This design was run with modified .lib files in place of the original ASAP7 PDK's. Gate delays, capacitances and power were changed (see the excerpt below), so these are not the results of the original ASAP7. The PDK's .lef, .gds and wire RC files are unchanged.

**src/rtl/placement_pkg.sv**
```systemverilog
// Shared placement definitions: evaluator FSM encoding, unplaced-node marker and default sizes.
// Used by the placer and the read-side cost evaluator.
package placement_pkg;

  localparam int DEF_W      = 32;
  localparam int DEF_GRID_N = 12;
  localparam int DEF_N_EDGE = 142;

  localparam logic signed [DEF_W-1:0] NO_POS = -1;

  typedef enum logic [2:0] {
    ST_IDLE,
    ST_EDGE,
    ST_POSA,
    ST_POSB,
    ST_CALC,
    ST_ACC,
    ST_DONE
  } state_e;

endpackage

```
**src/rtl/placement_cost_evaluator_edge_cost.sv**
```systemverilog
// Combinational per-edge metrics: Manhattan deltas, full and 1-hop length, and on-grid validity.
// Arithmetic wraps modulo 2^W.
module edge_cost
  import placement_pkg::*;
#(
  parameter int W      = DEF_W,
  parameter int GRID_N = DEF_GRID_N
) (
  input  logic signed [W-1:0] ax,
  input  logic signed [W-1:0] ay,
  input  logic signed [W-1:0] bx,
  input  logic signed [W-1:0] by,
  output logic signed [W-1:0] dx,
  output logic signed [W-1:0] dy,
  output logic        [W-1:0] len,
  output logic signed [W-1:0] len_1hop,
  output logic                valid
);

  localparam logic signed [W-1:0] GRID_LIM = W'(GRID_N);
  localparam logic signed [W-1:0] UNPLACED = W'(NO_POS);
  localparam logic signed [W-1:0] ONE      = W'(1);

  function automatic logic signed [W-1:0] abs_w(input logic signed [W-1:0] v);
    return v[W-1] ? -v : v;
  endfunction

  function automatic logic on_grid(input logic signed [W-1:0] v);
    return (v != UNPLACED) && !v[W-1] && (v < GRID_LIM);
  endfunction

  assign dx  = abs_w(ax - bx);
  assign dy  = abs_w(ay - by);
  assign len = dx + dy;

  // ceil(d/2) for non-negative d is (d>>1) plus its low bit
  assign len_1hop = (dx >> 1) + W'(dx[0]) + (dy >> 1) + W'(dy[0]) - ONE;

  assign valid = on_grid(ax) && on_grid(ay) && on_grid(bx) && on_grid(by);

endmodule

```
**src/rtl/placement_cost_evaluator.sv**
```systemverilog
// Walks edge and position memories after placement, accumulating wirelength, 1-hop cost,
// longest edge and a count of edges touching unplaced/off-grid nodes. 5 cycles per edge.
module placement_cost_evaluator
  import placement_pkg::*;
#(
  parameter int N_EDGE = DEF_N_EDGE,
  parameter int GRID_N = DEF_GRID_N,
  parameter int W      = DEF_W
) (
  input  logic                clk,
  input  logic                reset,
  input  logic                start,
  output logic                busy,
  output logic                done,
  output logic                edge_re,
  output logic        [W-1:0] edge_addr,
  input  logic signed [W-1:0] edge_a,
  input  logic signed [W-1:0] edge_b,
  output logic                pos_re,
  output logic        [W-1:0] pos_addr,
  input  logic signed [W-1:0] pos_x,
  input  logic signed [W-1:0] pos_y,
  output logic signed [W-1:0] cost,
  output logic signed [W-1:0] cost_1hop,
  output logic        [W-1:0] max_len,
  output logic        [W-1:0] bad_cnt
);

  localparam logic [W-1:0]        LAST_IDX = W'(N_EDGE - 1);
  localparam logic signed [W-1:0] ONE      = W'(1);

  state_e state_q, state_d;

  logic        [W-1:0] i_q, i_d;
  logic signed [W-1:0] b_q, b_d;
  logic signed [W-1:0] ax_q, ax_d;
  logic signed [W-1:0] ay_q, ay_d;
  logic        [W-1:0] len_q, len_d;
  logic signed [W-1:0] len1_q, len1_d;
  logic                valid_q, valid_d;
  logic signed [W-1:0] cost_q, cost_d;
  logic signed [W-1:0] cost1_q, cost1_d;
  logic        [W-1:0] max_q, max_d;
  logic        [W-1:0] bad_q, bad_d;

  logic signed [W-1:0] ec_dx, ec_dy, ec_len1;
  logic        [W-1:0] ec_len;
  logic                ec_valid;

  // In CALC the B-node position is still held on pos_x/pos_y from the POSB read
  edge_cost #(
    .W      (W),
    .GRID_N (GRID_N)
  ) u_edge_cost (
    .ax       (ax_q),
    .ay       (ay_q),
    .bx       (pos_x),
    .by       (pos_y),
    .dx       (ec_dx),
    .dy       (ec_dy),
    .len      (ec_len),
    .len_1hop (ec_len1),
    .valid    (ec_valid)
  );

  always_ff @(posedge clk or posedge reset) begin
    if (reset) begin
      state_q <= ST_IDLE;
      i_q     <= '0;
      b_q     <= '0;
      ax_q    <= '0;
      ay_q    <= '0;
      len_q   <= '0;
      len1_q  <= '0;
      valid_q <= 1'b0;
      cost_q  <= '0;
      cost1_q <= '0;
      max_q   <= '0;
      bad_q   <= '0;
    end else begin
      state_q <= state_d;
      i_q     <= i_d;
      b_q     <= b_d;
      ax_q    <= ax_d;
      ay_q    <= ay_d;
      len_q   <= len_d;
      len1_q  <= len1_d;
      valid_q <= valid_d;
      cost_q  <= cost_d;
      cost1_q <= cost1_d;
      max_q   <= max_d;
      bad_q   <= bad_d;
    end
  end

  always_comb begin
    state_d   = state_q;
    i_d       = i_q;
    b_d       = b_q;
    ax_d      = ax_q;
    ay_d      = ay_q;
    len_d     = len_q;
    len1_d    = len1_q;
    valid_d   = valid_q;
    cost_d    = cost_q;
    cost1_d   = cost1_q;
    max_d     = max_q;
    bad_d     = bad_q;
    busy      = 1'b0;
    done      = 1'b0;
    edge_re   = 1'b0;
    edge_addr = '0;
    pos_re    = 1'b0;
    pos_addr  = '0;

    case (state_q)
      ST_IDLE: begin
        if (start) begin
          cost_d  = '0;
          cost1_d = '0;
          max_d   = '0;
          bad_d   = '0;
          i_d     = '0;
          state_d = (N_EDGE == 0) ? ST_DONE : ST_EDGE;
        end
      end
      ST_EDGE: begin
        busy      = 1'b1;
        edge_re   = 1'b1;
        edge_addr = i_q;
        state_d   = ST_POSA;
      end
      ST_POSA: begin
        busy     = 1'b1;
        b_d      = edge_b;
        pos_re   = 1'b1;
        pos_addr = edge_a;
        state_d  = ST_POSB;
      end
      ST_POSB: begin
        busy     = 1'b1;
        ax_d     = pos_x;
        ay_d     = pos_y;
        pos_re   = 1'b1;
        pos_addr = b_q;
        state_d  = ST_CALC;
      end
      ST_CALC: begin
        busy    = 1'b1;
        len_d   = ec_len;
        len1_d  = ec_len1;
        valid_d = ec_valid;
        state_d = ST_ACC;
      end
      ST_ACC: begin
        busy = 1'b1;
        if (valid_q) begin
          cost_d  = cost_q + $signed(len_q) - ONE;
          cost1_d = cost1_q + len1_q;
          if (len_q > max_q) max_d = len_q;
        end else begin
          bad_d = bad_q + W'(1);
        end
        i_d     = i_q + W'(1);
        state_d = (i_q == LAST_IDX) ? ST_DONE : ST_EDGE;
      end
      ST_DONE: begin
        done    = 1'b1;
        state_d = ST_IDLE;
      end
      default: state_d = ST_IDLE;
    endcase
  end

  assign cost      = cost_q;
  assign cost_1hop = cost1_q;
  assign max_len   = max_q;
  assign bad_cnt   = bad_q;

endmodule
```
**config.mk**
```make
export PLATFORM = asap7
export DESIGN_NAME = placement_cost_evaluator
export DESIGN_NICKNAME = d
export VERILOG_FILES = /design/src/rtl/placement_pkg.sv /design/src/rtl/placement_cost_evaluator_edge_cost.sv /design/src/rtl/placement_cost_evaluator.sv
export SDC_FILE = /design/constraint.sdc
export NUM_CORES = 1
export LEC_CHECK = 0
export ABC_AREA = 1
export BC_NLDM_LIB_FILES = /design/modified/asap7sc7p5t_AO_RVT_FF_nldm_211120.lib /design/modified/asap7sc7p5t_INVBUF_RVT_FF_nldm_220122.lib /design/modified/asap7sc7p5t_OA_RVT_FF_nldm_211120.lib /design/modified/asap7sc7p5t_SIMPLE_RVT_FF_nldm_211120.lib /design/modified/asap7sc7p5t_SEQ_RVT_FF_nldm_220123.lib
export BUFFER_PORTS_ARGS = -buffer_cell BUFx2_ASAP7_75t_R
export CAP_MARGIN = 20
export CORE_UTILIZATION = 52
export CORNER = BC
export CTS_CLUSTER_SIZE = 28
export DETAILED_ROUTE_END_ITERATION = 6
export PLACE_DENSITY = 0.79
export SLEW_MARGIN = 20
export SYNTH_ARGS = -nofsm -noshare
export SYNTH_HDL_FRONTEND = slang
export SYNTH_SLANG_ARGS = --single-unit
```
**constraint.sdc**
```tcl
# times in ps, capacitances in fF
create_clock -name clk -period 1610 [get_ports clk]
set_input_delay 161 -clock clk [delete_from_list [all_inputs] [get_ports clk]]
set_output_delay 161 -clock clk [all_outputs]
set_load 0.5 [all_outputs]
```
**asap7_excerpts/config.mk**
```make
# From asap7/config.mk (excerpt)
# The design's config.mk overrides what is set with ?=.
export DONT_USE_CELLS          = *x1p*_ASAP7* *xp*_ASAP7*
export DONT_USE_CELLS          += SDF* ICG*
export MIN_ROUTING_LAYER       ?= M2
export MIN_CLK_ROUTING_LAYER   ?= M4
export MAX_ROUTING_LAYER       ?= M7
```
**asap7_excerpts/tech.lef**
```lef
# From asap7/lef/asap7_tech_1x_201209.lef (excerpt)
LAYER M1
  TYPE ROUTING ;
  DIRECTION VERTICAL ;
  PITCH 0.036 ;
  WIDTH 0.018 ;
END M1
LAYER M2
  TYPE ROUTING ;
  DIRECTION HORIZONTAL ;
  WIDTH 0.018 ;
  PITCH 0.045 0.036 ;
END M2
LAYER M3
  TYPE ROUTING ;
  DIRECTION VERTICAL ;
  PITCH 0.036 ;
  WIDTH 0.018 ;
END M3
LAYER M4
  TYPE ROUTING ;
  DIRECTION HORIZONTAL ;
  PITCH 0.048 ;
  WIDTH 0.024 ;
END M4
LAYER M5
  TYPE ROUTING ;
  DIRECTION VERTICAL ;
  PITCH 0.048 ;
  WIDTH 0.024 ;
END M5
LAYER M6
  TYPE ROUTING ;
  DIRECTION HORIZONTAL ;
  PITCH 0.064 ;
  WIDTH 0.032 ;
END M6
LAYER M7
  TYPE ROUTING ;
  DIRECTION VERTICAL ;
  PITCH 0.064 ;
  WIDTH 0.032 ;
  TYPE ROUTING ;
  DIRECTION VERTICAL ;
END M7
# From asap7/lef/asap7sc7p5t_28_R_1x_220121a.lef (excerpt)
SITE asap7sc7p5t
  CLASS CORE ;
  SIZE 0.054 BY 0.270 ;
END asap7sc7p5t
```
**asap7_excerpts/setRC.tcl**
```tcl
# From asap7/setRC.tcl (excerpt)
# Resistance in kohm and capacitance in fF, per um of wire. Final timing uses extracted values instead.
set_layer_rc -layer M2 -resistance 4.62311E-02 -capacitance 1.84542E-01
set_layer_rc -layer M3 -resistance 3.63251E-02 -capacitance 1.53955E-01
set_layer_rc -layer M4 -resistance 2.03083E-02 -capacitance 1.89434E-01
set_layer_rc -layer M5 -resistance 1.93005E-02 -capacitance 1.71593E-01
set_layer_rc -layer M6 -resistance 1.18619E-02 -capacitance 1.76146E-01
set_layer_rc -layer M7 -resistance 1.25311E-02 -capacitance 1.47030E-01
set_wire_rc -signal -resistance 3.23151E-02 -capacitance 1.73323E-01
set_wire_rc -clock -resistance 5.13971E-02 -capacitance 1.44549E-01
```
**asap7_excerpts/modified/cells.lib**
```liberty
/* Modified .lib (not the original ASAP7 values) */
/* Excerpt of the modified library that the flow read. It holds, for a selection of cell families,
   the type with the most total area after synthesis of the first run. It also covers part of the
   worst setup path after synthesis of the first run. Delay tables are given for some arcs of that
   path, cut to the rows and columns near its slews and loads. Of an arc's conditions, only those
   that set its delay on the path are kept. Further tables are examples, with their first few index
   points only. All files have the units and conditions of the first. Everything else is left out.
   */
/* /design/modified/asap7sc7p5t_AO_RVT_FF_nldm_211120.lib (modified) */
library (asap7sc7p5t_AO_RVT_FF_nldm_211120) {
  delay_model : table_lookup;
  capacitive_load_unit (1,ff);
  leakage_power_unit : "1pW";
  time_unit : "1ps";
  voltage_unit : "1V";
  input_threshold_pct_fall : 50;
  input_threshold_pct_rise : 50;
  nom_voltage : 0.77;
  output_threshold_pct_fall : 50;
  output_threshold_pct_rise : 50;
  slew_lower_threshold_pct_fall : 10;
  slew_lower_threshold_pct_rise : 10;
  slew_upper_threshold_pct_fall : 90;
  slew_upper_threshold_pct_rise : 90;
  lu_table_template (delay_template_7x7_x1) {
    variable_1 : input_net_transition;
    variable_2 : total_output_net_capacitance;
  }
  cell (AO21x1_ASAP7_75t_R) {
    area : 0.08748;
    leakage_power () {
      value : 80.3748;
    }
    pin (Y) {
      direction : output;
      function : "(A1 * A2) + (B)";
      timing () {
        related_pin : "A1";
        timing_sense : positive_unate;
        timing_type : combinational;
        cell_rise (delay_template_7x7_x1) {
          index_1 ("5, 10, 20, 40");
          index_2 ("0.72, 1.44, 2.88, 5.76");
          values ( \
            "13.0438, 15.4501, 19.7602, 27.9211", \
            "13.9726, 16.3828, 20.6872, 28.8239", \
            "15.5103, 17.9647, 22.3148, 30.4935", \
            "17.6403, 20.1255, 24.5287, 32.7924" \
          );
        }
      }
    }
    pin (A1) {
      direction : input;
      capacitance : 0.663409;
    }
    pin (A2) {
      direction : input;
      capacitance : 0.678565;
    }
    pin (B) {
      direction : input;
      capacitance : 0.678875;
    }
  }
}
/* /design/modified/asap7sc7p5t_INVBUF_RVT_FF_nldm_220122.lib (modified) */
library (asap7sc7p5t_INVBUF_RVT_FF_nldm_211120) {
  lu_table_template (delay_template_7x7_x1) {
    variable_1 : input_net_transition;
    variable_2 : total_output_net_capacitance;
  }
  cell (BUFx2_ASAP7_75t_R) {
    area : 0.0729;
    leakage_power () {
      value : 53.9267;
    }
    pin (Y) {
      direction : output;
      function : "A";
      timing () {
        related_pin : "A";
        timing_sense : positive_unate;
        timing_type : combinational;
        cell_rise (delay_template_7x7_x1) {
          index_1 ("5, 10");
          index_2 ("1.44, 2.88");
          values ( \
            "19.6345, 23.1731", \
            "21.9938, 25.5233" \
          );
        }
      }
    }
    pin (A) {
      direction : input;
      capacitance : 0.484715;
    }
  }
  cell (INVx1_ASAP7_75t_R) {
    area : 0.04374;
    leakage_power () {
      value : 33.2685;
    }
    pin (Y) {
      direction : output;
      function : "!A";
      timing () {
        related_pin : "A";
        timing_sense : negative_unate;
        timing_type : combinational;
        cell_rise (delay_template_7x7_x1) {
          index_1 ("20, 40, 80");
          index_2 ("1.44, 2.88, 5.76");
          values ( \
            "22.3004, 31.0234, 45.6983", \
            "29.6954, 41.3806, 59.0746", \
            "40.1251, 55.7017, 79.5224" \
          );
        }
      }
    }
    pin (A) {
      direction : input;
      capacitance : 0.642693;
    }
  }
}
/* /design/modified/asap7sc7p5t_OA_RVT_FF_nldm_211120.lib (modified) */
library (asap7sc7p5t_OA_RVT_FF_nldm_211120) {
  lu_table_template (delay_template_7x7_x1) {
    variable_1 : input_net_transition;
    variable_2 : total_output_net_capacitance;
  }
  cell (OA21x2_ASAP7_75t_R) {
    area : 0.10206;
    leakage_power () {
      value : 137.336;
    }
    pin (Y) {
      direction : output;
      function : "(A1 * B) + (A2 * B)";
      timing () {
        related_pin : "A2";
        timing_sense : positive_unate;
        timing_type : combinational;
        cell_rise (delay_template_7x7_x1) {
          index_1 ("40, 80");
          index_2 ("1.44, 2.88, 5.76");
          values ( \
            "43.3314, 48.2165, 56.5572", \
            "52.6191, 57.5852, 65.9504" \
          );
        }
      }
    }
    pin (A1) {
      direction : input;
      capacitance : 0.624541;
    }
    pin (A2) {
      direction : input;
      capacitance : 0.654975;
    }
    pin (B) {
      direction : input;
      capacitance : 0.642684;
    }
  }
}
/* /design/modified/asap7sc7p5t_SIMPLE_RVT_FF_nldm_211120.lib (modified) */
library (asap7sc7p5t_SIMPLE_RVT_FF_nldm_250407) {
  lu_table_template (delay_template_7x7) {
    variable_1 : input_net_transition;
    variable_2 : total_output_net_capacitance;
  }
  power_lut_template (power_template_7x7) {
    variable_1 : input_transition_time;
    variable_2 : total_output_net_capacitance;
  }
  cell (AND2x2_ASAP7_75t_R) {
    area : 0.08748;
    cell_leakage_power : 51.1781;
    leakage_power () {
      value : 51.1781;
    }
    pin (Y) {
      direction : output;
      function : "(A * B)";
      timing () {
        related_pin : "A";
        timing_sense : positive_unate;
        timing_type : combinational;
        cell_rise (delay_template_7x7) {
          index_1 ("5, 10");
          index_2 ("1.44, 2.88");
          values ( \
            "25.9478, 30.3909", \
            "27.6798, 32.1186" \
          );
        }
      }
    }
    pin (A) {
      direction : input;
      capacitance : 0.650356;
    }
    pin (B) {
      direction : input;
      capacitance : 0.663563;
    }
  }
  cell (FAx1_ASAP7_75t_R) {
    area : 0.20412;
    cell_leakage_power : 125.07;
    leakage_power () {
      value : 125.07;
    }
    pin (CON) {
      direction : output;
      function : "(!A * !B) + (!A * !CI) + (!B * !CI)";
      timing () {
        related_pin : "CI";
        timing_sense : negative_unate;
        timing_type : combinational;
        when : "(A * !B)";
        cell_fall (delay_template_7x7) {
          index_1 ("10, 20, 40");
          index_2 ("0.72, 1.44, 2.88, 5.76");
          values ( \
            "20.7725, 25.8892, 35.8716, 55.5464", \
            "25.6265, 30.9049, 40.9145, 60.6551", \
            "32.1589, 39.1169, 50.8822, 70.9419" \
          );
        }
      }
    }
    pin (SN) {
      direction : output;
      function : "(A * B * !CI) + (A * !B * CI) + (!A * B * CI) + (!A * !B * !CI)";
    }
    pin (A) {
      direction : input;
      capacitance : 2.04328;
    }
    pin (B) {
      direction : input;
      capacitance : 2.24198;
    }
    pin (CI) {
      direction : input;
      capacitance : 1.65129;
    }
  }
  cell (NAND2x1_ASAP7_75t_R) {
    area : 0.08748;
    cell_leakage_power : 68.6414;
    leakage_power () {
      value : 68.6414;
    }
    pin (Y) {
      direction : output;
      function : "(!A) + (!B)";
      timing () {
        related_pin : "B";
        timing_sense : negative_unate;
        timing_type : combinational;
        cell_rise (delay_template_7x7) {
          index_1 ("5, 10, 20, 40");
          index_2 ("0.72, 1.44");
          values ( \
            "9.5936, 12.8006", \
            "12.018, 15.2712", \
            "15.4711, 19.7736", \
            "20.5277, 26.1646" \
          );
        }
      }
    }
    pin (A) {
      direction : input;
      capacitance : 1.03582;
    }
    pin (B) {
      direction : input;
      capacitance : 1.03733;
    }
  }
  cell (NOR2x1_ASAP7_75t_R) {
    area : 0.08748;
    cell_leakage_power : 43.5793;
    leakage_power () {
      value : 43.5793;
    }
    pin (Y) {
      direction : output;
      function : "(!A * !B)";
      timing () {
        related_pin : "A";
        timing_sense : negative_unate;
        timing_type : combinational;
        cell_fall (delay_template_7x7) {
          index_1 ("20, 40, 80");
          index_2 ("0.72, 1.44");
          values ( \
            "15.9374, 19.3181", \
            "20.5152, 24.9642", \
            "26.7316, 32.4472" \
          );
        }
      }
      internal_power () {
        related_pin : "B";
        rise_power (power_template_7x7) {
          index_1 ("5, 10");
          index_2 ("0.72, 1.44");
          values ( \
            "0.879993, 0.90033", \
            "0.857383, 0.874248" \
          );
        }
      }
    }
    pin (A) {
      direction : input;
      capacitance : 0.926024;
    }
    pin (B) {
      direction : input;
      capacitance : 0.938561;
    }
  }
  cell (OR4x1_ASAP7_75t_R) {
    area : 0.10206;
    cell_leakage_power : 77.1678;
    leakage_power () {
      value : 77.1678;
    }
    pin (Y) {
      direction : output;
      function : "(A) + (B) + (C) + (D)";
      timing () {
        related_pin : "A";
        timing_sense : positive_unate;
        timing_type : combinational;
        cell_rise (delay_template_7x7) {
          index_1 ("5, 10, 20");
          index_2 ("0.72, 1.44, 2.88");
          values ( \
            "16.1106, 19.437, 25.6754", \
            "18.4125, 21.7429, 27.9995", \
            "21.5856, 24.9824, 31.2923" \
          );
        }
      }
    }
    pin (A) {
      direction : input;
      capacitance : 0.768608;
    }
    pin (B) {
      direction : input;
      capacitance : 0.717965;
    }
    pin (C) {
      direction : input;
      capacitance : 0.716431;
    }
    pin (D) {
      direction : input;
      capacitance : 0.737618;
    }
  }
  cell (TIEHIx1_ASAP7_75t_R) {
    area : 0.04374;
    cell_leakage_power : 0.700525;
    leakage_power () {
      value : 0.700525;
    }
    pin (H) {
      direction : output;
      function : "1";
    }
  }
  cell (XOR2x2_ASAP7_75t_R) {
    area : 0.16038;
    cell_leakage_power : 100.941;
    leakage_power () {
      value : 100.941;
    }
    pin (Y) {
      direction : output;
      function : "(A * !B) + (!A * B)";
      timing () {
        related_pin : "A";
        timing_sense : non_unate;
        timing_type : combinational;
        cell_rise (delay_template_7x7) {
          index_1 ("10, 20");
          index_2 ("1.44, 2.88");
          values ( \
            "25.7107, 28.4206", \
            "28.3813, 31.0935" \
          );
        }
      }
      internal_power () {
        related_pin : "B";
        rise_power (power_template_7x7) {
          index_1 ("5, 10, 20");
          index_2 ("1.44, 2.88, 5.76");
          values ( \
            "1.18143, 1.19377, 1.21413", \
            "1.17024, 1.18508, 1.20118", \
            "1.16391, 1.17782, 1.19587" \
          );
        }
      }
    }
    pin (A) {
      direction : input;
      capacitance : 1.09541;
    }
    pin (B) {
      direction : input;
      capacitance : 1.18991;
    }
  }
}
/* /design/modified/asap7sc7p5t_SEQ_RVT_FF_nldm_220123.lib (modified) */
library (asap7sc7p5t_SEQ_RVT_FF_nldm_220123) {
  lu_table_template (delay_template_7x7) {
    variable_1 : input_net_transition;
    variable_2 : total_output_net_capacitance;
  }
  power_lut_template (passive_power_template_7x1) {
    variable_1 : input_transition_time;
  }
  cell (DFFASRHQNx1_ASAP7_75t_R) {
    area : 0.37908;
    leakage_power () {
      value : 175.417;
    }
    pin (QN) {
      direction : output;
      function : "IQN";
      timing () {
        related_pin : "CLK";
        timing_sense : non_unate;
        timing_type : rising_edge;
        cell_rise (delay_template_7x7) {
          index_1 ("5, 10");
          index_2 ("1.44, 2.88");
          values ( \
            "74.0707, 84.7389", \
            "76.8618, 87.5351" \
          );
        }
      }
    }
    pin (CLK) {
      direction : input;
      capacitance : 0.452837;
      internal_power () {
        when : "(!D * !RESETN * !SETN * !QN)";
        rise_power (passive_power_template_7x1) {
          index_1 ("5, 10, 20");
          values ( \
            "0.324465, 0.31977, 0.315223" \
          );
        }
      }
    }
    pin (D) {
      direction : input;
      capacitance : 0.561086;
    }
    pin (RESETN) {
      direction : input;
      capacitance : 0.722618;
    }
    pin (SETN) {
      direction : input;
      capacitance : 1.04801;
    }
    ff (IQN,IQNN) {
      clear : "!SETN";
      clocked_on : "CLK";
      next_state : "!D";
      preset : "!RESETN";
    }
  }
}
```
# results with the modified .lib
Word-level counts from Yosys, hierarchy flattened:

Cells that the tools add are included.

* bits in registers: 324
* input port bits: 131
* output and inout bits: 196

* $add $sub $neg: 14
* $lt $le $gt $ge: 5
* equal/unequal tests: 15
* multiplexer cells: 22
* reduce and logical (&&, ||, !) cells: 23

Operator list (number)
* case mux 32 bit (2 select lines): 6
* two-way mux 32 bit: 9
* < comparator 32 x 5 -> 1 bit, second input constant: 4
* inequality test 32 x 1 -> 1 bit, second input constant: 4
* adder 32 bit: 3
* adder 32 x 1 -> 32 bit, second input constant: 2
* negator 32 bit: 2
* subtractor 32 bit: 2
* adder 31 x 1 -> 32 bit: 1
* adder 32 x 1 -> 32 bit: 1
* adder 32 x 31 -> 32 bit: 1
* equality test 32 x 8 -> 1 bit, second input constant: 1
* greater-than comparator 32 bit: 1
* subtractor 32 x 1 -> 32 bit, second input constant: 1
* subtractor 32 x 2 -> 32 bit, second input constant: 1
* case mux 3 bit (6 select lines): 1
* logical AND 1 bit: 11
* equality test 3 bit, second input constant: 3
* inequality test 2 bit, second input constant: 4
* equality test 3 x 2 -> 1 bit, second input constant: 2
* two-way mux 3 bit: 2
* AND reduction 3 bit: 2
* OR reduction 5 bit: 1
* zero test 1 bit: 4
* other kinds (7): 10

Depth between registers and ports, before layout:

Gate-level depths: netlist of the first run.

* depth after elaboration: 7
* gate-level depth with buffers: 29
* gate-level depth less buffers: 29

By module:

From an unflattened synthesis of the first run, not the netlist that was laid out.

* cells, all modules: 4327
* area, all modules: 520.914 µm²

Modules (own cells, without submodules)
* placement_cost_evaluator: times used 1, cells each 2456, area an instance 318.923 µm²
* edge_cost: times used 1, cells each 1871, area an instance 201.991 µm²

Worst setup path before layout of the first run:

No wires, ideal clock.

* kind: register to register
* from: register len1_q[0]
* to: register cost1_q[31], in the netlist cost_1hop[31]
* library setup time: 27.0 ps
* data arrival time: 907.0 ps
* required time: 1583.0 ps
* slack: 676.0 ps
* stages on the path, launching flop included: 30
* path through: DFFASRHQNx1 NOR2x1 INVx1 OA21x2 OAI22x1 FAx1 OA21x2 OA22x2 FAx1 INVx1 FAx1 FAx1 INVx1 NAND2x1 AOI22x1 AND3x1 OR3x1 AOI21x1 NOR2x1 AO21x1 NAND2x1 AO21x1 NOR2x1 OA21x2 NAND2x1 AO21x1 NOR2x1 AOI21x1 XOR2x2 AO21x1

* longest elaborated chain between the ends: 3

Ends and longest elaborated chain
* start, declared: line placement_cost_evaluator.sv:39 `logic signed [W-1:0] len1_q, len1_d;`
* start signal, assigned: line placement_cost_evaluator.sv:87 `len1_q <= len1_d;`
* adder 32 bit: line placement_cost_evaluator.sv:159 `cost1_d = cost1_q + len1_q;`
* two-way mux 32 bit: line placement_cost_evaluator.sv:157 `if (valid_q) begin`
* case mux 32 bit (2 select lines): line placement_cost_evaluator.sv:116 `case (state_q)`
* end signal, assigned: line placement_cost_evaluator.sv:90 `cost1_q <= cost1_d;`
* end, declared: line placement_cost_evaluator.sv:42 `logic signed [W-1:0] cost1_q, cost1_d;`

Every way passes these cells. The select of a mux whose other input is x is not followed.
A chain may end at the register's enable or synchronous reset.

Worst setup path after layout of the first run:

Same ends and word-level chain as after synthesis.

The excerpt's cells in the synthesized netlist of the first run:

Instances and area
* DFFASRHQNx1: number 324, area 122.822 µm²
* NOR2x1: number 662, area 57.912 µm²
* XOR2x2: number 348, area 55.812 µm²
* AO21x1: number 567, area 49.601 µm²
* NAND2x1: number 264, area 23.095 µm²
* INVx1: number 493, area 21.564 µm²
* AND2x2: number 148, area 12.947 µm²
* BUFx2: number 101, area 7.363 µm²
* OA21x2: number 37, area 3.776 µm²
* FAx1: number 12, area 2.449 µm²
* OR4x1: number 11, area 1.123 µm²
* TIEHIx1: number 1, area 0.044 µm²
* other types (39): number 946, area 118.273 µm²
* total: number 3914, area 476.781 µm²

Cell delays on the worst setup path before layout of the first run:

No wires, ideal clock.

* kind: register to register
* clock arrival at the launching flip-flop: 0.0 ps

Arc by arc
* DFFASRHQNx1: pins CLK -> QN, transitions rise -> rise, slew at the input 0.0 ps, output load 2.83 fF, cell delay 81.5 ps
* NOR2x1: pins A -> Y, transitions rise -> fall, slew at the input 49.6 ps, output load 0.64 fF, cell delay 21.5 ps
* INVx1: pins A -> Y, transitions fall -> rise, slew at the input 23.4 ps, output load 2.85 fF, cell delay 32.6 ps
* OA21x2: pins B -> Y, transitions rise -> rise, slew at the input 42.4 ps, output load 1.19 fF, cell delay 40.4 ps
* OAI22x1: pins A1 -> Y, transitions rise -> fall, slew at the input 17.6 ps, output load 1.65 fF, cell delay 24.1 ps
* FAx1: pins CI -> CON, transitions fall -> rise, slew at the input 38.1 ps, output load 1.80 fF, cell delay 48.8 ps
* OA21x2: pins A2 -> Y, transitions rise -> rise, slew at the input 69.1 ps, output load 0.57 fF, cell delay 47.1 ps
* OA22x2: pins B1 -> Y, transitions rise -> rise, slew at the input 14.8 ps, output load 1.65 fF, cell delay 36.0 ps
* FAx1: pins CI -> CON, transitions rise -> fall, slew at the input 19.3 ps, output load 0.64 fF, cell delay 24.7 ps
* INVx1: pins A -> Y, transitions fall -> rise, slew at the input 43.9 ps, output load 1.65 fF, cell delay 32.5 ps
* FAx1: pins CI -> CON, transitions rise -> fall, slew at the input 39.6 ps, output load 4.05 fF, cell delay 58.8 ps
* FAx1: pins CI -> CON, transitions fall -> rise, slew at the input 88.8 ps, output load 2.03 fF, cell delay 69.7 ps
* (+6 left out)
* NOR2x1: pins B -> Y, transitions rise -> fall, slew at the input 23.8 ps, output load 0.65 fF, cell delay 13.3 ps
* AO21x1: pins A1 -> Y, transitions fall -> fall, slew at the input 15.2 ps, output load 1.71 fF, cell delay 21.4 ps
* NAND2x1: pins B -> Y, transitions fall -> rise, slew at the input 13.0 ps, output load 1.22 fF, cell delay 15.5 ps
* AO21x1: pins A1 -> Y, transitions rise -> rise, slew at the input 21.4 ps, output load 1.95 fF, cell delay 19.7 ps
* NOR2x1: pins B -> Y, transitions rise -> fall, slew at the input 15.9 ps, output load 0.62 fF, cell delay 11.5 ps
* OA21x2: pins A1 -> Y, transitions fall -> fall, slew at the input 14.0 ps, output load 2.36 fF, cell delay 38.6 ps
* NAND2x1: pins B -> Y, transitions fall -> rise, slew at the input 19.6 ps, output load 1.22 fF, cell delay 18.3 ps
* AO21x1: pins A1 -> Y, transitions rise -> rise, slew at the input 31.6 ps, output load 1.95 fF, cell delay 20.8 ps
* NOR2x1: pins B -> Y, transitions rise -> fall, slew at the input 16.1 ps, output load 3.19 fF, cell delay 22.5 ps
* AOI21x1: pins A2 -> Y, transitions fall -> rise, slew at the input 31.8 ps, output load 1.01 fF, cell delay 13.9 ps
* XOR2x2: pins A -> Y, transitions rise -> rise, slew at the input 16.3 ps, output load 0.66 fF, cell delay 25.9 ps
* AO21x1: pins A1 -> Y, transitions rise -> rise, slew at the input 7.0 ps, output load 0.56 fF, cell delay 12.9 ps

* data arrival time: 907.0 ps
* required time: 1583.0 ps
* slack: 676.0 ps

# results with the modified .lib
==> impl_results.html, run 1 <==
<table>
<tr><th>Metric</th><th>Value</th></tr>
<tr><th colspan="2">Route</th></tr>
<tr><td>Antenna-violating nets left</td><td>0</td></tr>
<tr><td>WL M2</td><td>~3800 µm</td></tr>
<tr><td>Detailed router's first-iteration violation count</td><td>779</td></tr>
<tr><td>Detailed Route WL</td><td>roughly 10000 µm</td></tr>
<tr><td>TritonRoute pass-1 iters</td><td>4</td></tr>
<tr><td>Uppermost metal layer occupied by signal nets</td><td>M5</td></tr>
<tr><td>M4 routed WL</td><td>1050 µm</td></tr>
<tr><td>Detailed-route vias per instance</td><td>around 7.2</td></tr>
<tr><td>Detailed-route via count</td><td>about 34000</td></tr>
<tr><td>Wire length per cell</td><td>~2.1 µm</td></tr>
<tr><td>DRC viols</td><td>0</td></tr>
<tr><td>M3 Routed Length</td><td>~5000 µm</td></tr>
<tr><th colspan="2">Global route</th></tr>
<tr><td>Maximum number of pins on one net before global-route repair</td><td>98</td></tr>
<tr><td>Aggregate global-route resource usage</td><td>around 11%</td></tr>
<tr><td>Wire length of the first global-routing pass</td><td>between 15000 and 20000 µm</td></tr>
<tr><td>Remaining global-route overflow</td><td>0</td></tr>
<tr><td>Vias in the first global route</td><td>roughly 31000</td></tr>
<tr><th colspan="2">Final layout</th></tr>
<tr><td>Antenna cell count</td><td>0</td></tr>
<tr><td>Post-layout net count</td><td>approximately 4600</td></tr>
<tr><td>Fill cell total of the finished layout</td><td>a little under 5000</td></tr>
<tr><td>Final core utilization</td><td>57.5%</td></tr>
<tr><td>Multi-input gate area in the final layout</td><td>about 310 µm²</td></tr>
<tr><td>Share of cells above drive strength 1</td><td>between 20% and 30%</td></tr>
<tr><td>Area taken by flip-flops and latches</td><td>123 µm²</td></tr>
<tr><td>Area added between synthesis and finish</td><td>9.23%</td></tr>
<tr><th colspan="2">Floorplanning</th></tr>
<tr><td>DIE AREA</td><td>around 1000 µm²</td></tr>
<tr><td>Core Footprint</td><td>906 µm²</td></tr>
<tr><td>Chip width</td><td>~32 µm</td></tr>
<tr><td>Starting utilization of the core area</td><td>between 50% and 60%</td></tr>
<tr><td>Overall die height</td><td>32.3 µm</td></tr>
<tr><td>Count of boundary I/O pins</td><td>about 330</td></tr>
<tr><td>Site Rows</td><td>roughly 110</td></tr>
<tr><th colspan="2">Setup path</th></tr>
<tr><td>Cell with the biggest individual delay on the critical path</td><td>DFFASRHQNx1_ASAP7_75t_R</td></tr>
<tr><td>Reg-to-reg startpoint</td><td>len1_q[0]</td></tr>
<tr><td>Kind of critical path</td><td>reg -&gt; reg</td></tr>
<tr><td>Peak per-stage delay on the critical path</td><td>93 ps</td></tr>
<tr><td>Arrival time at the worst endpoint</td><td>between 1000 and 1500 ps</td></tr>
<tr><td>Setup crit start kind</td><td>flop</td></tr>
<tr><td>Register-to-Register Setup Slack</td><td>around 600 ps</td></tr>
<tr><td>Crit path required time</td><td>between 1500 and 2000 ps</td></tr>
<tr><td>Element type at the critical path end</td><td>flop</td></tr>
<tr><td>Critical path buffer and inverter count</td><td>3</td></tr>
<tr><td>Worst reg2reg path endpoint</td><td>cost_1hop[31]</td></tr>
<tr><td>Startpoint of the worst setup timing path</td><td>len1_q[0]</td></tr>
<tr><td>Worst reg2reg path depth</td><td>29</td></tr>
<tr><td>Largest delay contributor family on the critical path</td><td>compound AO/OA/AOI/OAI gates</td></tr>
<tr><td>Maximum fanout along the worst path</td><td>3</td></tr>
<tr><th colspan="2">Worst hold path</th></tr>
<tr><td>Worst hold-check path type</td><td>in -&gt; reg</td></tr>
<tr><td>Startpoint of the worst hold path</td><td>edge_b[18]</td></tr>
<tr><td>Endpoint, Worst Hold</td><td>b_q[18]</td></tr>
<tr><td>Worst Hold Path Cells</td><td>2</td></tr>
<tr><th colspan="2">Synth</th></tr>
<tr><td>Number of instances in the synthesized netlist</td><td>between 3000 and 4000</td></tr>
<tr><td>Cell area after technology mapping</td><td>between 400 and 500 µm²</td></tr>
<tr><td>Synthesized area divided by synthesized cell count</td><td>between 0.1 and 0.15 µm²</td></tr>
<tr><td>Post-synthesis async set-or-reset flop share</td><td>between 90% and 100%</td></tr>
<tr><td>Most frequent cell after synthesis</td><td>NOR2x1_ASAP7_75t_R</td></tr>
<tr><td>Cell taking the most area after synthesis</td><td>DFFASRHQNx1_ASAP7_75t_R</td></tr>
<tr><td>Register area share after synthesis</td><td>25.8%</td></tr>
<tr><td>Predominant post-synthesis flop cell</td><td>DFFASRHQNx1_ASAP7_75t_R</td></tr>
<tr><td>Post-synthesis register bit count</td><td>between 300 and 400</td></tr>
<tr><td>Synth top area share</td><td>about a quarter</td></tr>
<tr><td>Commonest cells in the synthesized netlist</td><td>NOR2x1_ASAP7_75t_R, AO21x1_ASAP7_75t_R, INVx1_ASAP7_75t_R</td></tr>
<tr><td>Synth area leaders</td><td>DFFASRHQNx1_ASAP7_75t_R, NOR2x1_ASAP7_75t_R, XOR2x2_ASAP7_75t_R</td></tr>
<tr><td>Synth warnings</td><td>1</td></tr>
<tr><td>Number of distinct standard cells referenced by the synthesized netlist</td><td>just over 50</td></tr>
<tr><th colspan="2">CTS</th></tr>
<tr><td>TritonCTS clock tree</td><td>done</td></tr>
<tr><td>Hold-fix buffer count after cts</td><td>0</td></tr>
<tr><td>Total CTS buffers</td><td>22</td></tr>
<tr><td>Source-to-sink clock delay at the later pin of the worst-skew pair</td><td>~120 ps</td></tr>
<tr><td>Cts repair resizes</td><td>0</td></tr>
<tr><td>Number of setup buffers added after CTS</td><td>0</td></tr>
<tr><td>Clock sink count</td><td>324</td></tr>
<tr><td>Clock Pin Slew Worst Setup and Hold Paths</td><td>roughly 22 ps</td></tr>
<tr><td>Number of H-tree levels</td><td>1</td></tr>
<tr><td>Clock Path Buffers</td><td>3</td></tr>
<tr><td>CTS root buf</td><td>BUFx8_ASAP7_75t_R</td></tr>
<tr><th colspan="2">Power and ir drop</th></tr>
<tr><td>Static leakage</td><td>roughly 250 nW</td></tr>
<tr><td>Power density relative to cell area</td><td>5220 nW/µm²</td></tr>
<tr><td>Peak supply drop</td><td>2410 µV</td></tr>
<tr><th colspan="2">Timing</th></tr>
<tr><td>Number of setup violations in the final report</td><td>0</td></tr>
<tr><td>Number of hold violations in the final report</td><td>0</td></tr>
<tr><td>Final total negative setup slack</td><td>0 ps</td></tr>
<tr><td>Time the final worst path needs with I/O delays and setup</td><td>~990 ps</td></tr>
<tr><td>Period utilization</td><td>slightly above 60%</td></tr>
<tr><td>Transition time at the pin with the least slew margin</td><td>237 ps</td></tr>
<tr><td>Maximum clock frequency</td><td>approximately 1000 MHz</td></tr>
<tr><td>Skew final</td><td>12.1 ps</td></tr>
<tr><td>Setup repair after global routing missed its margin</td><td>false</td></tr>
<tr><td>Slew Viols, Final</td><td>0</td></tr>
<tr><td>Headroom to the max-slew limit</td><td>around 26%</td></tr>
<tr><th colspan="2">Place</th></tr>
<tr><td>Final HPWL from detailed placement</td><td>8370 µm</td></tr>
<tr><td>Final weighted congestion of routability-driven global placement</td><td>slightly above 0.6</td></tr>
<tr><td>Buffers on Ports</td><td>~330</td></tr>
<tr><th colspan="2">Outcome</th></tr>
<tr><td>Result of the run</td><td>finished, final reports clean</td></tr>
<tr><th colspan="2">Flow run</th></tr>
<tr><td>Max capacitance violation total</td><td>0</td></tr>
</table>
==> layout by cell type, fill, tap and decap left out, drive strengths merged, types with 13 or more instances in the layout <==
cell	count
NOR2	712
AO21	576
INV	562
BUF	373
XOR2	352
DFFASRHQN	324
TIEHI	324
NAND2	297
AOI21	159
AND2	154
XNOR2	106
AND3	93
AO32	84
AO22	68
OA21	37
NOR3	28
AND5	21
AND4	21
OAI21	18
AOI211	15
NAND3	14
AO221	13
MAJ	13
==> area by class of cell <==
type | count | area share [%]
multi-input cells | 2873 | 60.4
well taps | 278 | 1.56
flip-flops and latches | 324 | 23.6
clock buffers | 29 | 1.58
tie cells | 324 | 2.72
repair buffers | 344 | 5.04
clock inverters | 11 | 0.286
inverters | 553 | 4.87
==> worst max path at each step <==
stage | to | slack [ps] | cells after the start
final | cost_1hop[31] | 617 | 29
after global routing | cost_1hop[31] | 583 | 29
after CTS | cost_1hop[31] | 618 | 29
after detailed placement | cost_1hop[31] | 632 | 29
after global placement | cost_1hop[31] | 638 | 29
after floorplan | ax_q[0] | 443 | 1
==> metal layers <==
layer,global-route usage [%],vias to the layer above
M1,-,13400
M2,28.3,18800
M3,23.2,1914
M4,1.98,255
M5,2.43,0
M6,0,0
M7,0,-
==> worst register-to-register path: cells and delay by family (launching register included) <==
| kind | cells | stage delay, ps |
|---|---|---|
| AOI/OAI and AO/OA | 12 | 318 |
| xor gates and xnor gates | 1 | 26 |
| adders and majority gates | 4 | 213 |
| buffers and inverters | 3 | 97 |
| DFF | 1 | 93 |
| and+or+nand+nor | 9 | 217 |
==> registers in the layout, indices dropped and copies added (netlist names) <==
signal and cells:
bad_cnt 32, b_q 32, max_len 32, ay_q 32
state_q 3, valid_q 1, cost 32, len1_q 32
i_q 32, cost_1hop 32, ax_q 32, len_q 32
==> stage by stage <==
step	worst slack, ps	instance area, µm²	total power, mW	std cells	hold WS, ps
finish	617	521	2.72	4736	50.5
global placement	638	510	2.35	4692	72.8
global route	583	521	2.81	4736	42.4
detailed placement	632	510	2.36	4692	73.4
floorplan	443	491	2.21	4237	70.6
CTS	618	520	2.72	4732	42.0
==> kinds of logic (layout without fill, tap and decap cells) <==
kind of cell	Yosys count	count (layout)	synth area share, %
AND/OR/NAND/NOR	1366	1366	27.1
AO/OA/AOI/OAI	1024	1024	22.4
buffers and inverters	716	937	8.37
XOR/XNOR	458	458	15.4
flip-flops	324	324	25.8
adder cells (fa/ha/maj)	25	25	0.872
other	1	324	0.00917
==> power by group <==
| group | total [mW] | switching [mW] | internal [mW] |
|---|---|---|---|
| sequential | 0.323 | 0.0584 | 0.265 |
| combinational | 2.04 | 0.960 | 1.08 |
| clock | 0.356 | 0.112 | 0.244 |
No activity file was read; power rests on OpenSTA's default activity.
==> inputs of run 2 (changes only) <==
--- a/config.mk
+++ b/config.mk
@@ -13,7 +13,7 @@
 export CORNER = BC
 export CTS_CLUSTER_SIZE = 28
 export DETAILED_ROUTE_END_ITERATION = 6
-export PLACE_DENSITY = 0.79
+export PLACE_DENSITY = 0.82
 export SLEW_MARGIN = 20
 export SYNTH_ARGS = -nofsm -noshare
 export SYNTH_HDL_FRONTEND = slang
==> constraint.sdc (replaced) <==
# times in ps, capacitances in fF
create_clock -name clk -period 860 [get_ports clk]
set_input_delay 86 -clock clk [delete_from_list [all_inputs] [get_ports clk]]
set_output_delay 86 -clock clk [all_outputs]
set_load 0.5 [all_outputs]
# results with the modified .lib
==> impl_results.html, run 2 (synthesis results as in run 1) <==
<table>
<tr><th>Metric</th><th>Value</th></tr>
<tr><th colspan="2">Setup path</th></tr>
<tr><td>Maximum fanout along the worst path</td><td>3 (unchanged)</td></tr>
<tr><td>Critical path buffer and inverter count</td><td>3 (unchanged)</td></tr>
<tr><td>Kind of critical path</td><td>reg -&gt; reg</td></tr>
<tr><td>Cell seen most often among critical-path stages</td><td>FAx1_ASAP7_75t_R</td></tr>
<tr><td>Element type at the critical path end</td><td>flop</td></tr>
<tr><td>Peak per-stage delay on the critical path</td><td>82 ps (-11 ps)</td></tr>
<tr><td>Crit path required time</td><td>943 ps (-750 ps)</td></tr>
<tr><td>Arrival time at the worst endpoint</td><td>969 ps (-107 ps)</td></tr>
<tr><td>Setup crit start kind</td><td>flop</td></tr>
<tr><td>Cell with the biggest individual delay on the critical path</td><td>DFFASRHQNx1_ASAP7_75t_R</td></tr>
<tr><td>Largest delay contributor family on the critical path</td><td>compound AO/OA/AOI/OAI gates</td></tr>
<tr><th colspan="2">Timing</th></tr>
<tr><td>Slew Viols, Final</td><td>0 (unchanged)</td></tr>
<tr><td>Maximum clock frequency</td><td>1130 MHz (+12%)</td></tr>
<tr><td>Final setup slack of the worst path</td><td>-25.2 ps (-643 ps)</td></tr>
<tr><td>Time the final worst path needs with I/O delays and setup</td><td>885 ps (-107 ps)</td></tr>
<tr><td>Setup repair after global routing missed its margin</td><td>true</td></tr>
<tr><td>Number of hold violations in the final report</td><td>0 (unchanged)</td></tr>
<tr><td>Worst hold-check slack</td><td>7.39 ps (-43.1 ps)</td></tr>
<tr><td>Transition time at the pin with the least slew margin</td><td>244 ps (+7.13 ps)</td></tr>
<tr><td>Period utilization</td><td>103% (+41 points)</td></tr>
<tr><td>Skew final</td><td>14.1 ps (+1.99 ps)</td></tr>
<tr><td>Number of setup violations in the final report</td><td>5 (+5)</td></tr>
<tr><td>Headroom to the max-slew limit</td><td>23.7% (-2.2 points)</td></tr>
<tr><th colspan="2">CTS</th></tr>
<tr><td>Number of H-tree levels</td><td>1 (unchanged)</td></tr>
<tr><td>TritonCTS clock tree</td><td>done</td></tr>
<tr><td>CTS root buf</td><td>BUFx8_ASAP7_75t_R</td></tr>
<tr><td>Source-to-sink clock delay at the later pin of the worst-skew pair</td><td>117 ps (about the same)</td></tr>
<tr><td>Clock Path Buffers</td><td>3 (unchanged)</td></tr>
<tr><td>Total CTS buffers</td><td>22 (unchanged)</td></tr>
<tr><td>Clock sink count</td><td>324 (unchanged)</td></tr>
<tr><td>Clock Pin Slew Worst Setup and Hold Paths</td><td>19 ps (-3 ps)</td></tr>
<tr><th colspan="2">Global route</th></tr>
<tr><td>Remaining global-route overflow</td><td>0 (unchanged)</td></tr>
<tr><td>Aggregate global-route resource usage</td><td>11.8% (+0.29 points)</td></tr>
<tr><td>Wire length of the first global-routing pass</td><td>16200 µm (+2.7%)</td></tr>
<tr><td>Vias in the first global route</td><td>32100 (+3.6%)</td></tr>
<tr><td>Maximum number of pins on one net before global-route repair</td><td>85 (-13%)</td></tr>
<tr><th colspan="2">Power and ir drop</th></tr>
<tr><td>Power Total</td><td>5.17 mW (+90%)</td></tr>
<tr><td>Power density relative to cell area</td><td>9660 nW/µm² (+85%)</td></tr>
<tr><td>Static leakage</td><td>261 nW (+2.3%)</td></tr>
<tr><td>Peak supply drop</td><td>4550 µV (+89%)</td></tr>
<tr><th colspan="2">Route</th></tr>
<tr><td>Detailed router's first-iteration violation count</td><td>835 (+7.2%)</td></tr>
<tr><td>Detailed Route WL</td><td>10400 µm (+2.8%)</td></tr>
<tr><td>Antenna-violating nets left</td><td>0 (unchanged)</td></tr>
<tr><td>DRC viols</td><td>0 (unchanged)</td></tr>
<tr><td>Detailed-route via count</td><td>35400 (+3.2%)</td></tr>
<tr><td>Detailed-route vias per instance</td><td>7.19 (-0.80%)</td></tr>
<tr><td>TritonRoute pass-1 iters</td><td>7 (+3)</td></tr>
<tr><td>Wire length per cell</td><td>2.11 µm (-1.2%)</td></tr>
<tr><th colspan="2">Final layout</th></tr>
<tr><td>Non-Filler Cell Area, Final</td><td>535 µm² (+2.7%)</td></tr>
<tr><td>Share of cells above drive strength 1</td><td>30.9% (+3.1 points)</td></tr>
<tr><td>Post-layout net count</td><td>4778 (+4.2%)</td></tr>
<tr><td>Final core utilization</td><td>59.0% (+1.5 points)</td></tr>
<tr><td>Antenna cell count</td><td>0 (unchanged)</td></tr>
<tr><td>Leading cell type in the layout, fill and taps excluded</td><td>NOR2x1_ASAP7_75t_R</td></tr>
<tr><td>Multi-input gate area in the final layout</td><td>315 µm² (about the same)</td></tr>
<tr><td>Area taken by flip-flops and latches</td><td>123 µm² (unchanged)</td></tr>
<tr><td>Post-route non-filler standard cell count</td><td>4929 (+4.1%)</td></tr>
<tr><td>Fill cell total of the finished layout</td><td>4713 (-4.4%)</td></tr>
<tr><td>Area added between synthesis and finish</td><td>12.2%</td></tr>
<tr><td>Most frequent cells in the layout</td><td>NOR2x1_ASAP7_75t_R, AO21x1_ASAP7_75t_R, INVx1_ASAP7_75t_R</td></tr>
<tr><th colspan="2">Floorplanning</th></tr>
<tr><td>Site Rows</td><td>111 (unchanged)</td></tr>
<tr><td>Count of boundary I/O pins</td><td>327 (unchanged)</td></tr>
<tr><td>Core Footprint</td><td>906 µm² (unchanged)</td></tr>
<tr><td>DIE AREA</td><td>1040 µm² (unchanged)</td></tr>
<tr><td>Overall die height</td><td>32.3 µm (unchanged)</td></tr>
<tr><td>Chip width</td><td>32.3 µm (unchanged)</td></tr>
<tr><td>Starting utilization of the core area</td><td>52.6% (unchanged)</td></tr>
<tr><th colspan="2">Place</th></tr>
<tr><td>Placed Instances</td><td>4715 (+0.49%)</td></tr>
<tr><td>Final weighted congestion of routability-driven global placement</td><td>0.610 (+0.74%)</td></tr>
<tr><td>Dpl cell area</td><td>512 µm² (+0.44%)</td></tr>
<tr><td>Final HPWL from detailed placement</td><td>8500 µm (+1.5%)</td></tr>
<tr><td>Buffers on Ports</td><td>326 (unchanged)</td></tr>
<tr><th colspan="2">Flow run</th></tr>
<tr><td>Max capacitance violation total</td><td>0 (unchanged)</td></tr>
<tr><th colspan="2">Outcome</th></tr>
<tr><td>Violations in the final reports</td><td>setup timing</td></tr>
<tr><td>Result of the run</td><td>finished, violations left</td></tr>
<tr><th colspan="2">Worst hold path</th></tr>
<tr><td>Worst hold-check path type</td><td>in -&gt; reg</td></tr>
</table>
## run 2: worst reg2reg max path, delay by kind of cell (launching register included)
family	cells	stage delay, ps
adders and majority gates	4	166
xor gates and xnor gates	1	26
buffers and inverters	3	81
AOI/OAI and AO/OA	12	303
and+or+nand+nor	9	200
DFF	1	82
## run 2: layout make-up
type | instances | area share (%)
repair buffers | 537 | 7.48
multi-input cells | 2873 | 58.8
well taps | 278 | 1.52
flip-flops and latches | 324 | 23.0
clock buffers | 27 | 1.53
inverters | 553 | 4.75
clock inverters | 13 | 0.300
tie cells | 324 | 2.65
## run 2: path summary, 6_finish.rpt
path	start	to	slack, ps	cells after the start
setup / recovery	cost_1hop[0]	cost_1hop[31]	-25	29
hold / removal	pos_x[0]	ax_q[0]	7	3
setup reg to reg	cost_1hop[0]	cost_1hop[31]	-25	29
hold reg to reg	cost_1hop[3]	cost_1hop[3]	74	1
max in group asynchronous	reset	cost[20]	646	5
min in group asynchronous	reset	b_q[14]	22	4
## run 2: layer usage
layer	vias up	wire length [µm]	track usage [%]
M5	2	300	2.26
M2	19400	3830	28.4
M1	13800	-	-
M6	2	0	0
M7	-	0	0
M4	259	1130	2.06
M3	2066	5150	24.5
## run 2: power breakdown
part,switching (mW),leakage [nW],internal (mW)
logic,1.82,221,2.07
clock network,0.214,6.09,0.457
registers,0.106,33.4,0.496
total,2.14,261,3.03
## run 2: timing repair
| item | in CTS | in global routing |
|---|---|---|
| pin swaps | 3 | 13 |
| hold endpoints to repair | 148 | 0 |
| hold buffers | 160 | 0 |
| setup endpoints to repair | 7 | 10 |
| resized for setup | 0 | 4 |
| setup buffers | 5 | 11 |
## run 2: stage by stage
stage	setup WS, ps	setup TNS [ps]
3_3_place_gp	-9.94	-17.2
2_1_floorplan	-50.6	-139
4_1_cts	-24.4	-99.0
5_1_grt	-65.4	-364
6_report	-25.2	-100
3_5_place_dp	-18.5	-59.0
